==> src/rtl/uart_tx_fifo.sv <==
// Buffered UART transmitter: byte FIFO feeding an 8-bit serialiser (optional even parity, 1-2 stop bits).
// Start bit appears 2 cycles after an accepted push into an empty FIFO; TX_READY drops when full, rejected pushes pulse OVERFLOW.
module uart_tx_fifo #(
    parameter int CLK_DIV    = 434,
    parameter int FIFO_DEPTH = 16,
    parameter int PARITY_EN  = 0,
    parameter int STOP_BITS  = 1
) (
    input  logic                          CLK,
    input  logic                          RST,
    input  logic [7:0]                    TX_DATA,
    input  logic                          TX_VALID,
    output logic                          TX_READY,
    output logic                          TXD,
    output logic                          TX_BUSY,
    output logic [$clog2(FIFO_DEPTH):0]   FIFO_COUNT,
    output logic                          OVERFLOW
);

    localparam int AW = $clog2(FIFO_DEPTH);
    localparam int CW = AW + 1;
    localparam int TW = $clog2(CLK_DIV);

    typedef enum logic [2:0] {
        S_IDLE,
        S_START,
        S_DATA,
        S_PARITY,
        S_STOP
    } state_t;

    state_t          state_q;
    logic [TW-1:0]   timer_q;
    logic [2:0]      bit_idx_q;
    logic            stop_idx_q;
    logic [7:0]      shift_q;
    logic            parity_q;
    logic            txd_q;

    logic [7:0]      mem_q [FIFO_DEPTH];
    logic [AW-1:0]   rd_ptr_q;
    logic [AW-1:0]   wr_ptr_q;
    logic [CW-1:0]   count_q;
    logic [CW-1:0]   count_d;
    logic            overflow_q;

    logic            push;
    logic            pop;
    logic            bit_end;
    logic            frame_end;
    logic [7:0]      head;

    // Ready depends only on registered count and reset, never on TX_VALID.
    assign TX_READY  = (count_q != CW'(FIFO_DEPTH)) && !RST;
    assign push      = TX_VALID && TX_READY;
    assign bit_end   = (timer_q == '0);
    assign frame_end = (state_q == S_STOP) && bit_end && (stop_idx_q == 1'(STOP_BITS - 1));
    assign pop       = (count_q != '0) && ((state_q == S_IDLE) || frame_end);
    assign head      = mem_q[rd_ptr_q];

    always_comb begin
        count_d = count_q + CW'(push) - CW'(pop);
    end

    always_ff @(posedge CLK) begin
        if (push) begin
            mem_q[wr_ptr_q] <= TX_DATA;
        end
    end

    always_ff @(posedge CLK) begin
        if (RST) begin
            rd_ptr_q   <= '0;
            wr_ptr_q   <= '0;
            count_q    <= '0;
            overflow_q <= 1'b0;
        end else begin
            if (push) begin
                wr_ptr_q <= wr_ptr_q + AW'(1);
            end
            if (pop) begin
                rd_ptr_q <= rd_ptr_q + AW'(1);
            end
            count_q    <= count_d;
            overflow_q <= TX_VALID && !TX_READY;
        end
    end

    always_ff @(posedge CLK) begin
        if (RST) begin
            state_q    <= S_IDLE;
            timer_q    <= '0;
            bit_idx_q  <= '0;
            stop_idx_q <= 1'b0;
            shift_q    <= '0;
            parity_q   <= 1'b0;
            txd_q      <= 1'b1;
        end else begin
            case (state_q)
                S_IDLE: begin
                    if (pop) begin
                        state_q  <= S_START;
                        txd_q    <= 1'b0;
                        timer_q  <= TW'(CLK_DIV - 1);
                        shift_q  <= head;
                        parity_q <= ^head;
                    end
                end
                S_START: begin
                    if (bit_end) begin
                        state_q   <= S_DATA;
                        txd_q     <= shift_q[0];
                        shift_q   <= shift_q >> 1;
                        bit_idx_q <= '0;
                        timer_q   <= TW'(CLK_DIV - 1);
                    end else begin
                        timer_q <= timer_q - TW'(1);
                    end
                end
                S_DATA: begin
                    if (bit_end) begin
                        timer_q <= TW'(CLK_DIV - 1);
                        if (bit_idx_q == 3'd7) begin
                            if (PARITY_EN != 0) begin
                                state_q <= S_PARITY;
                                txd_q   <= parity_q;
                            end else begin
                                state_q    <= S_STOP;
                                txd_q      <= 1'b1;
                                stop_idx_q <= 1'b0;
                            end
                        end else begin
                            bit_idx_q <= bit_idx_q + 3'd1;
                            txd_q     <= shift_q[0];
                            shift_q   <= shift_q >> 1;
                        end
                    end else begin
                        timer_q <= timer_q - TW'(1);
                    end
                end
                S_PARITY: begin
                    if (bit_end) begin
                        state_q    <= S_STOP;
                        txd_q      <= 1'b1;
                        stop_idx_q <= 1'b0;
                        timer_q    <= TW'(CLK_DIV - 1);
                    end else begin
                        timer_q <= timer_q - TW'(1);
                    end
                end
                S_STOP: begin
                    if (bit_end) begin
                        timer_q <= TW'(CLK_DIV - 1);
                        if (frame_end) begin
                            // Chain straight into the next start bit when data is waiting.
                            if (pop) begin
                                state_q  <= S_START;
                                txd_q    <= 1'b0;
                                shift_q  <= head;
                                parity_q <= ^head;
                            end else begin
                                state_q <= S_IDLE;
                                txd_q   <= 1'b1;
                                timer_q <= '0;
                            end
                        end else begin
                            stop_idx_q <= stop_idx_q + 1'b1;
                        end
                    end else begin
                        timer_q <= timer_q - TW'(1);
                    end
                end
                default: begin
                    state_q <= S_IDLE;
                    txd_q   <= 1'b1;
                    timer_q <= '0;
                end
            endcase
        end
    end

    assign TXD        = txd_q;
    assign TX_BUSY    = (state_q != S_IDLE);
    assign FIFO_COUNT = count_q;
    assign OVERFLOW   = overflow_q;

endmodule

==> config.mk <==
export PLATFORM = asap7
export DESIGN_NAME = uart_tx_fifo
export DESIGN_NICKNAME = d
export VERILOG_FILES = /design/src/rtl/uart_tx_fifo.sv
export SDC_FILE = /design/constraint.sdc
export NUM_CORES = 1
export LEC_CHECK = 0
export BUFFER_PORTS_ARGS = -buffer_cell BUFx2_ASAP7_75t_R
export CAP_MARGIN = 20
export CORE_MARGIN = 2
export CORE_UTILIZATION = 65
export CORNER = TC
export DETAILED_ROUTE_END_ITERATION = 8
export PLACE_DENSITY_LB_ADDON = 0.2
export RECOVER_POWER = 50
export SLEW_MARGIN = 10
export SYNTH_ARGS = -nofsm -noshare
export SYNTH_HDL_FRONTEND = slang
export SYNTH_SLANG_ARGS = --single-unit
==> constraint.sdc <==
# times in ps, capacitances in fF
create_clock -name CLK -period 755 [get_ports CLK]
set_clock_uncertainty 20 [all_clocks]
set_input_delay 151 -clock CLK [delete_from_list [all_inputs] [get_ports CLK]]
set_output_delay 151 -clock CLK [all_outputs]
set_load 2 [all_outputs]
==> After elaboration in Yosys (flattened, before gate mapping) <==
Memory sizes are Yosys's and may differ from the RTL's. A register that Yosys moved wholly into a read port is not among the register bits.
Index checks and enable logic that the tools add are counted.
Widths: inputs -> output; s select.
{ "totals": {"register_bits": 39, "ramBits": 128, "in_bits": 11, "wordCells": 101, "n_memories": 1} }
{ "op_classes": {"addsub": 7, "n_eq_ne": 15, "muxes": 45, "bitwise": 1, "n_reduce_logical": 22} }
{ "memory_table": {"columns": ["name", "depth", "word_bits", "rd", "rd_clocked_by_memory_dff", "write_ports", "line", "rtl"], "rows": [
  ["mem_q", 16, 8, 1, 1, 1, "40", "logic [7:0] mem_q [FIFO_DEPTH];"]
]} }
{ "op_table": {"columns": ["operator", "count"], "rows": [
  ["$mux 8", 6],
  ["$mux 9", 5],
  ["$pmux 8 s4", 1],
  ["$mux 3", 10],
  ["$pmux 9 s3", 1],
  ["$ne 2x2->1 const B", 9],
  ["$reduce_and 6->1", 3],
  ["$mux 1", 16],
  ["$pmux 3 s5", 1],
  ["$logic_not 9->1", 1],
  ["$sub 9x1->9 const B", 1],
  ["$add 4x1->4 const B", 2],
  ["$mux 4", 2],
  ["$reduce_and 7->1", 1],
  ["$eq 3x2->1 const B", 2],
  ["$eq 3x3->1 const B", 2],
  ["$logic_and 1x1->1", 6],
  ["$pmux 3 s2", 1],
  ["$reduce_bool 3->1", 2],
  ["$add 5x1->5", 1],
  ["$ne 5x5->1 const B", 1],
  ["$pmux 1 s5", 1],
  ["$reduce_bool 5->1", 1],
  ["$sub 5x1->5", 1],
  ["other kinds (12)", 13]
]} }

==> Longest topological paths before layout <==
Gate-level depths: netlist of the first run.
{ "logic_depth": {"depth_word": 9, "mapped_depth": 13, "ltp_nobuf": 11} }

==> Worst setup path before layout of the first run <==
Ideal clock, no wire load.
{ "synth_path": {"path_type": "input port to flip-flop", "start": "in RST", "end": "reg count_q[2] (netlist: FIFO_COUNT[2])", "t_arrival_ps": 401.9, "path_slack_ps": 316.0, "cell_stages": 10, "n_path_buf": 2, "cell_sequence": "BUFx6f -> AO211x2 -> AND3x1 -> BUFx2 -> NOR2x1 -> OR2x2 -> FAx1 -> XNOR2x2 -> XNOR2x2 -> AND2x2"} }
{ "synth_via": {"elab_chain_len": 5} }
{ "synth_lines": {"columns": ["item", "line", "rtl"], "rows": [
  ["start, declared", "10", "input logic RST,"],
  ["$logic_not 1->1", "54", "assign TX_READY = (count_q != CW'(FIFO_DEPTH)) && !RST;"],
  ["$logic_and 1x1->1", "54", null],
  ["$logic_and 1x1->1", "55", "assign push = TX_VALID && TX_READY;"],
  ["$add 5x1->5", "62", "count_d = count_q + CW'(push) - CW'(pop);"],
  ["$sub 5x1->5", "62", null],
  ["end signal, assigned", "84", "count_q <= count_d;"],
  ["end, declared", "43", "logic [CW-1:0] count_q;"]
]} }
Several ways; a longest one is shown, not always the timed one.
A chain may end at the register's enable or synchronous reset.

==> impl_results.md, run 1 <==
* Critical Path Sink Type: flop
* Share of layout cells above drive strength 1 at 0.3588
* Area grow syn2layout at 4.312%
* Leak Pwr at 120.0 nW
* Area of the multi-input gates at 61.44 µm²
* Mapped Area at 121.7 µm²
* Core area at 183.7 µm²
* Via Count at 8139
* Pin count of the biggest net entering global routing at 60
* Num Clock Sinks at 171
* Synthesized flop and latch total at 171
* Final Setup Violations at 0
* Initial core utilization at 0.6626
* Ant diodes at 0
* Skew-Pair Late Insertion Delay at 88 ps
* Worst EP arrival at 565 ps
* Outcome: finished clean
* Detailed Routing Iterations Pass 1 at 4
* CTS buffer count at 17
* DRT antenna net count at 0
* Average size of a mapped cell at 0.1287 µm²
* CTS tree: done
* Fin. Hold Viols at 0
* Final net count at 930
* Die ar. at 312.7 µm²
* DR vias/cell at 7.894
* Vias in the first global route at 7414
* Residual DRC at 0
* DRT iter0 DRCs at 223
* Postcts setup bufs at 0
* Power per Cell Area at 8557 mW/mm²
* Final Max Slew Viols at 0
* Max-Slew Margin vs Limit at 0.2278
* GRT Util Overall at 0.08726
* Worst path required time at 812 ps
* Slew @ Worst Pin at 247.1 ps
* Final wirelength at 2278 µm
* CTS max path bufs at 2
* Post_cts resized at 0
* Root Driver: BUFx4
* RSZ-0062 raised after global routing: false
* Die Width at 17.68 µm
* First-pass GRT wire length at 3646 µm
* Final Cycle Share at 0.6724
* MaxCap Viol Count at 0
* CP Class: flop to flop
* Cells after Synth at 946
* Yosys warns at 1
* FF+latch area at 49.89 µm²
* Commonest cells after routing, fill and taps aside: NAND2x1, DFFHQNx1, OA21x2
* Hold Crit Class: flop to flop
* Synth unique cells at 37
* DR WL/cell at 2.210 µm
* Sequential area share after synthesis at 0.4096
* # rows at 50
* RePlAce Congestion at 0.5531
* H-Tree Depth at 4
* VDD IR max at 2.665 mV
* CTS Hold Bufs at 0
* FMAX at 1.970 GHz
* Grt ovf at 0
* Fillers at 956
* Syn nets at 958
* I/O Pins at 20
* Final Power at 1.087 mW
* Fin crit period at 507.7 ps
* Crit path max fanout at 58
* Startpoint Class: flop
* Clock slew at reported path FFs at 17 ps
* Post-DP HPWL at 1526 µm
* Setup TNS at 0 ps
* Die Ht at 17.68 µm
* I/O Buffers at 19
* Leading cell type in the layout, fill and taps excluded: NAND2x1
where the power goes:
part | internal [mW] | switching, mW | total [mW]
Combinational | 0.212 | 0.185 | 0.397
Clock | 0.183 | 0.107 | 0.289
Sequential | 0.345 | 0.0547 | 0.400
path summary, 6_finish.rpt:
check                     from           end  slack (ps)  depth (start not counted)
setup / recovery          flop    shift_q[6]         247                          6
hold / removal    bit_idx_q[2]  bit_idx_q[2]          38                          1
setup reg to reg          flop    shift_q[6]         247                          6
hold reg to reg   bit_idx_q[2]  bit_idx_q[2]          38                          1
worst max-delay path, cell delays in order (launching register included):
cell      delay, ps
DFFHQNx2        158
INVx1           108
OA211x2          73
OR3x1            29
OA211x2          37
OR3x1            28
OA211x2          37
metrics by stage:
step | cells | util | setup WS [ps] | hold WS (ps) | cell area (µm²)
global route | 1031 | 0.6912 | 235.1 | 41.32 | 127.0
global placement | 999 | 0.6550 | 253.8 | 36.81 | 120.3
floorplan | 946 | - | 316.0 | 35.03 | 121.7
finish | 1031 | 0.6912 | 247.3 | 37.64 | 127.0
CTS | 1031 | 0.6936 | 254.7 | 38.60 | 127.4
detailed placement | 999 | 0.6550 | 244.4 | 37.44 | 120.3
cell families after synthesis:
group	synth area share
AOI/OAI and AO/OA	0.2720
xor gates and xnor gates	0.01581
adders and majority gates	0.001677
buffers and inverters	0.08205
DFF	0.4096
and+or+nand+nor	0.2188
metal layers:
metal  global-route usage  vias to the layer above  wire [µm]
M7                      0                        -          0
M5                0.02503                        0         64
M4                0.01474                       54        219
M2                 0.1992                     4491        826
M6                      0                        0          0
M1                      -                     3132          -
M3                 0.1823                      462       1167
cells in the mapped netlist:
cell        n  area, µm²
NOR2x1      9     0.7873
OA211x2    76      8.865
AND4x1      5     0.5103
OR3x2       1     0.1021
OA21x2    144      14.70
BUFx3      18      1.575
BUFx4f      4     0.4666
BUFx6f      8      1.166
INVx1      86      3.762
AO32x1      2     0.2333
AO21x2      1     0.1021
AO31x2      1     0.2333
AND3x2      2     0.2041
DFFHQNx1  171      49.86
NAND2x1   165      14.43
AND5x1      2     0.2333
AND2x2     32      2.799
OR4x1       3     0.3062
XOR2x2      3     0.4811
XNOR2x2     9      1.443
OR3x1      35      3.062
INVx2       3     0.1750
BUFx2      39      2.843
AO21x1     53      4.636
AO221x1     1     0.1458
AO211x2     1     0.2333
AND4x2      4     0.4666
AOI221x1    1     0.2041
OAI21x1    17      1.983
FAx1        1     0.2041
OA33x2      1     0.1458
AOI211x1    4     0.6998
OR5x1       2     0.2333
AND3x1     22      1.925
OR2x2       3     0.2624
AOI21x1     8     0.9331
NAND2x2     9      1.312
registers in the layout, summed over array words and instances, names as in the netlist, named ones only:
register and count:
FIFO_COUNT 5, OVERFLOW 1, TXD 1, bit_idx_q 3
mem_q 128, rd_ptr_q 4, shift_q 8, state_q 3
stop_idx_q 1, timer_q 9, wr_ptr_q 4
area by class of cell:
cell class | instances | share of cell area
multi-input cells | 617 | 0.4839
repair buffers | 22 | 0.01343
flip-flops and latches | 171 | 0.3929
well taps | 100 | 0.02296
clock buffers | 27 | 0.05006
inverters | 89 | 0.03100
clock inverters | 5 | 0.005741
(Power assumes the default switching activity.)
==> inputs of run 2 (changes only) <==
CORE_UTILIZATION = 63   (was 65)
clock period = 495 ps   (was 755 ps; I/O delays follow)
==> run 2 against run 1 <==
Flip-flop and latch count stayed put. Sequential share of layout area shrank 0.059 points. Setup slack got worse by 210 ps. Cell count up 0.39%. Cell area rose by 0.15%. Global-route usage decreased by 0.29 points. Die area increased by 2.5%. Clock power increased by 46%. Critical endpoint is now FIFO_COUNT[2]. Highest routed layer unchanged.
==> impl_results.md, run 2 (synthesis gave the netlist of run 1 again) <==
* DR vias/cell at 7.731 (was 7.894)
* Post-DP HPWL at 1505 µm (was 1526 µm)
* Hold Path Depth at 2 (was 1)
* Share of layout cells above drive strength 1 at 0.3615 (was 0.3588)
* FMAX at 2.183 GHz (was 1.970 GHz)
* Flip-flop count of the largest register after layout at 128 (unchanged)
* Ant diodes at 0 (unchanged)
* Dpl cell area at 120.9 µm² (was 120.3 µm²)
* Final Cycle Share at 0.9253 (was 0.6724)
* Outcome: finished clean (unchanged)
* RePlAce Congestion at 0.5697 (was 0.5531)
* Final Setup Violations at 0 (unchanged)
* Hold Crit Class: input pin to flop (was flop to flop)
* Final Power at 1.634 mW (was 1.087 mW)
* CTS buffer count at 17 (unchanged)
* Setup TNS at 0 ps (unchanged)
* CTS max path bufs at 2 (unchanged)
* Worst EP arrival at 511 ps (was 565 ps)
* DR WL/cell at 2.162 µm (was 2.210 µm)
* Hold EP: OVERFLOW (was bit_idx_q[2])
* GRT Util Overall at 0.08434 (was 0.08726)
* Die Width at 17.90 µm (was 17.68 µm)
* I/O Pins at 20 (unchanged)
* Core area at 186.6 µm² (was 183.7 µm²)
* Leak Pwr at 120.5 nW (was 120.0 nW)
* Grt ovf at 0 (unchanged)
* Worst hold start: TX_VALID (was bit_idx_q[2])
* Commonest cells after routing, fill and taps aside: NAND2x1, DFFHQNx1, OA21x2 (unchanged)
* Area grow syn2layout at 4.468% (was 4.312%)
* Die ar. at 320.4 µm² (was 312.7 µm²)
* Fin. Hold Viols at 0 (unchanged)
* Clock slew at reported path FFs at 17 ps (about the same)
* Root Driver: BUFx4 (unchanged)
* Final wirelength at 2238 µm (was 2278 µm)
* Final Max Slew Viols at 0 (unchanged)
* Cell area after layout at 127.2 µm² (was 127.0 µm²)
* Worst path required time at 548 ps (was 812 ps)
* Fillers at 936 (was 956)
* Vias in the first global route at 7350 (was 7414)
* Power per Cell Area at 12850 mW/mm² (was 8557 mW/mm²)
* H-Tree Depth at 4 (unchanged)
* Post_cts resized at 0 (unchanged)
* Postcts setup bufs at 0 (unchanged)
* Reg2Reg Depth at 10 (was 6)
* First-pass GRT wire length at 3560 µm (was 3646 µm)
* Most flops, register: mem_q (unchanged)
* Crit path largest cell delay at 83 ps (was 158 ps)
* I/O Buffers at 19 (unchanged)
* Detailed Routing Iterations Pass 1 at 4 (unchanged)
* Fin crit period at 458.0 ps (was 507.7 ps)
* CP Class: flop to flop (unchanged)
* RSZ-0062 raised after global routing: false (unchanged)
* Crit path buf inv count at 0 (was 1)
* R2R Setup Slk at 37 ps (was 247 ps)
* Crit path max-delay family: simple AND/OR/NAND/NOR gates (was flip-flops)
* Skew-Pair Late Insertion Delay at 87 ps (was 88 ps)
* Initial core utilization at 0.6523 (was 0.6626)
* Final setup margin at 36.99 ps (was 247.3 ps)
* FF-to-FF Start: state_q[1]
* CTS tree: done (unchanged)
* Final net count at 935 (was 930)
* Num Clock Sinks at 171 (unchanged)
* VDD IR max at 4.303 mV (was 2.665 mV)
* Dpl ws at 48.35 ps (was 244.4 ps)
* Residual DRC at 0 (unchanged)
* DRT iter0 DRCs at 220 (was 223)
* Critical-path cell list: AND2x2, AND4x1, AO21x1, AND3x1, NOR2x1, OR2x2, FAx1, XNOR2x2, XNOR2x2, AND2x2 (was INVx1, OA211x2, OR3x1, OA211x2, OR3x1, OA211x2)
* Pin count of the biggest net entering global routing at 60 (unchanged)
* MaxCap Viol Count at 0 (unchanged)
* # rows at 50 (unchanged)
* Crit Reg-Reg Endpoint: FIFO_COUNT[2] (was shift_q[6])
* Max-Slew Margin vs Limit at 0.3577 (was 0.2278)
* Startpoint Class: flop (unchanged)
* DRT antenna net count at 0 (unchanged)
* Die Ht at 17.90 µm (was 17.68 µm)
* Critical Path Sink Type: flop (unchanged)
* Leading cell type in the layout, fill and taps excluded: NAND2x1 (unchanged)
* CTS Hold Bufs at 0 (unchanged)
* Via Count at 8002 (was 8139)
* Slew @ Worst Pin at 205.5 ps (was 247.1 ps)
* Fin util at 0.6814 (was 0.6912)
* CP max stage cell: DFFHQNx1 (was DFFHQNx2)
* Top flop regs: mem_q: 128 flops, timer_q: 9 flops, shift_q: 8 flops (unchanged)
* Crit path max fanout at 9 (was 58)
run 2: cell count changes in the layout (fill, tap and decap cells not counted), sizes merged:
cell	before	now
BUF	49	52
INV	93	94
run 2: metrics by stage:
stage          cells  hold WS (ps)
6_report        1035         9.552
3_3_place_gp    1004         36.66
2_1_floorplan    946         35.03
5_1_grt         1035         4.719
4_1_cts         1035         8.158
3_5_place_dp    1004         37.87
run 2: worst max path at each step:
stage | start | end | slack (ps) | cells past startpoint
floorplan | state_q[1] | FIFO_COUNT[2] | 77 | 12
global placement | state_q[1] | FIFO_COUNT[2] | 58 | 10
detailed placement | state_q[1] | FIFO_COUNT[2] | 48 | 10
CTS | state_q[1] | FIFO_COUNT[2] | 45 | 10
global route | state_q[1] | FIFO_COUNT[2] | 26 | 10
finish | state_q[1] | FIFO_COUNT[2] | 37 | 10
run 2: worst reg2reg max path, stage by stage, from the launching register on:
cell,delay (ps)
DFFHQNx1,83
AND2x2,45
AND4x1,41
AO21x1,35
AND3x1,43
NOR2x1,22
OR2x2,28
FAx1,35
XNOR2x2,44
XNOR2x2,28
AND2x2,19
run 2: cell type report:
| cell class | instances | area [µm²] | share of cell area |
|---|---|---|---|
| multi-input cells | 617 | 61.50 | 0.4836 |
| inverters | 89 | 3.922 | 0.03084 |
| clock buffers | 25 | 5.847 | 0.04598 |
| repair buffers | 27 | 2.245 | 0.01766 |
| clock inverters | 6 | 0.8456 | 0.006650 |
| well taps | 100 | 2.916 | 0.02293 |
| flip-flops and latches | 171 | 49.89 | 0.3923 |
run 2: report_power, final:
group / leakage [nW] / internal, mW / switching, mW
Clock: 9.74 / 0.258 / 0.163
Sequential: 37.7 / 0.527 / 0.0596
Combinational: 73.1 / 0.325 / 0.302
Total: 120 / 1.11 / 0.524
run 2: routing by layer:
metal	part of all wire	routed length [µm]	GRT usage	vias up
M7	0	0	0	-
M6	0	0	0	0
M5	0.015	34	0.01588	0
M4	0.074	165	0.02260	40
M3	0.53	1177	0.1827	346
M2	0.38	860	0.1849	4475
M1	-	-	-	3141
==> inputs of run 3 (changes only) <==
CORE_MARGIN = not set   (was 2)
CORE_UTILIZATION = 40   (was 63)
==> run 3 against run 2 <==
Critical path depth did not move. Fmax rose by 2.2%. Cell area rose by 0.30%. Utilization fell by 26 points. Critical endpoint unchanged. Total power fell by 0.53%. Non-clock buffer count rose by 1. Combinational power rose by 0.8%. Sequential share of layout area fell by 0.13 points.
==> impl_results.md, run 3 (synthesis gave the netlist of run 1 again) <==
* Outcome: finished clean (unchanged)
* Skew-Pair Late Insertion Delay at 89 ps (was 87 ps)
* Hold Crit Class: input pin to flop (unchanged)
* Root Driver: BUFx4 (unchanged)
* FMAX at 2.231 GHz (was 2.183 GHz)
* Via Count at 7890 (was 8002)
* FF-to-FF Start: state_q[1] (unchanged)
* DR vias/cell at 7.408 (was 7.731)
* MaxCap Viol Count at 0 (unchanged)
* I/O Pins at 20 (unchanged)
* Sw Ratio at 0.3265 (was 0.3209)
* RSZ-0062 raised after global routing: false (unchanged)
* VDD IR max at 3.022 mV (was 4.303 mV)
* Core area at 300.5 µm² (was 186.6 µm²)
* Sequential share of power at 0.359 (about the same)
* CTS tree: done (unchanged)
* Setup TNS at 0 ps (unchanged)
* Startpoint Class: flop (unchanged)
* # rows at 64 (was 50)
* Clk pwr share at 0.253 (was 0.258)
* Worst path required time at 549 ps (was 548 ps)
* RePlAce Congestion at 0.5548 (was 0.5697)
* DRT antenna net count at 0 (unchanged)
* Fin. Hold Viols at 0 (unchanged)
* Critical-path cell list: AND2x2, AND4x1, AO21x1, AND3x1, NOR2x1, OR2x2, FAx1, XNOR2x2, XNOR2x2, AND2x2 (unchanged)
* Power per Cell Area at 12750 mW/mm² (was 12850 mW/mm²)
* Postcts setup bufs at 0 (unchanged)
* Final net count at 936 (was 935)
* Vias in the first global route at 7013 (was 7350)
* Top flop regs: mem_q: 128 flops, timer_q: 9 flops, shift_q: 8 flops (unchanged)
* Initial core utilization at 0.4051 (was 0.6523)
* Num Clock Sinks at 171 (unchanged)
* Area grow syn2layout at 4.780% (was 4.468%)
* CTS max path bufs at 2 (unchanged)
* DR WL/cell at 2.216 µm (was 2.162 µm)
* Grt ovf at 0 (unchanged)
* Worst EP arrival at 502 ps (was 511 ps)
* Flip-flop count of the largest register after layout at 128 (unchanged)
* H-Tree Depth at 4 (unchanged)
* Share of layout cells above drive strength 1 at 0.3618 (was 0.3615)
* I/O Buffers at 19 (unchanged)
* Commonest cells after routing, fill and taps aside: DFFHQNx1, NAND2x1, OA21x2 (was NAND2x1, DFFHQNx1, OA21x2)
* Slew @ Worst Pin at 200.5 ps (was 205.5 ps)
* Residual DRC at 0 (unchanged)
* Detailed Routing Iterations Pass 1 at 3 (was 4)
* First-pass GRT wire length at 3700 µm (was 3560 µm)
* Clock slew at reported path FFs at 19 ps (was 17 ps)
* CTS buffer count at 17 (unchanged)
* Combinational power share at 0.388 (was 0.383)
* Crit path largest cell delay at 80 ps (was 83 ps)
* Crit path from: state_q[1] (unchanged)
* Critical Path Sink Type: flop (unchanged)
* Crit path max fanout at 9 (unchanged)
* Fin util at 0.4245 (was 0.6814)
* DRT iter0 DRCs at 236 (was 220)
* NetSw at 530.8 µW (was 524.5 µW)
* GRT Util Overall at 0.07699 (was 0.08434)
* FF+latch area at 49.88 µm² (was 49.89 µm²)
* Die Width at 19.44 µm (was 17.90 µm)
* Internal power at 1.095 mW (was 1.110 mW)
* Final wirelength at 2360 µm (was 2238 µm)
* Leak Pwr at 119.9 nW (was 120.5 nW)
* Fillers at 1526 (was 936)
* Final Max Slew Viols at 0 (unchanged)
* Post-DP HPWL at 1534 µm (was 1505 µm)
* Final Power at 1.626 mW (was 1.634 mW)
* Area of the multi-input gates at 61.50 µm² (unchanged)
* Post_cts resized at 0 (unchanged)
* Die Ht at 19.44 µm (was 17.90 µm)
* Worst hold start: TX_VALID (unchanged)
* Hold_ws at 7.537 ps (was 9.552 ps)
* CP max stage cell: DFFHQNx1 (unchanged)
* Fin crit period at 448.1 ps (was 458.0 ps)
* CTS Hold Bufs at 0 (unchanged)
* Max-Slew Margin vs Limit at 0.3733 (was 0.3577)
* CP Class: flop to flop (unchanged)
* Die ar. at 378.1 µm² (was 320.4 µm²)
* Pin count of the biggest net entering global routing at 71 (was 60)
* Final Setup Violations at 0 (unchanged)
* Most flops, register: mem_q (unchanged)
* Final Cycle Share at 0.9053 (was 0.9253)
* Ant diodes at 0 (unchanged)
## run 3: final timing paths
check                   to  slack [ps]  cells after the start
max          FIFO_COUNT[2]          47                     10
min               OVERFLOW           8                      2
max reg2reg  FIFO_COUNT[2]          47                     10
min reg2reg   bit_idx_q[2]          37                      1
## run 3: cell type report
cell class,count,share of cell area
clock buffer,24,0.04321
tap,128,0.02926
inverter,89,0.03075
multi-input combinational,617,0.4822
timing repair buffer,28,0.01772
sequential,171,0.3911
clock inverter,8,0.005830
## run 3: power by group through the flow
stage          sequential (mW)  clock (mW)  combinational, mW
2_1_floorplan            0.582           0              0.597
3_5_place_dp             0.599           0              0.632
5_1_grt                  0.588       0.427              0.662
3_3_place_gp             0.599           0              0.634
6_report                 0.583       0.411              0.631
4_1_cts                  0.585       0.415              0.635
## run 3: routing by layer
layer	global-route usage	wire, µm	vias to the layer above
M7	0	0	-
M6	0	0	0
M5	0.01926	41	0
M4	0.01619	109	34
M3	0.1477	1122	237
M2	0.1917	1086	4475
M1	-	-	3144
## run 3: critical path, delay by kind of cell, from the launching register on
family / cells / cell delay, ps
simple gates: 6 / 191
xor+xnor: 2 / 73
fa+ha+maj: 1 / 35
flops: 1 / 80
compound gates: 1 / 34
## run 3: metrics by stage
stage | cells | setup WS, ps | cell area (µm²)
floorplan | 946 | 76.73 | 121.7
global placement | 1033 | 55.23 | 121.7
detailed placement | 1033 | 53.33 | 121.7
CTS | 1065 | 53.58 | 128.0
global route | 1065 | 33.68 | 127.5
finish | 1065 | 46.85 | 127.5
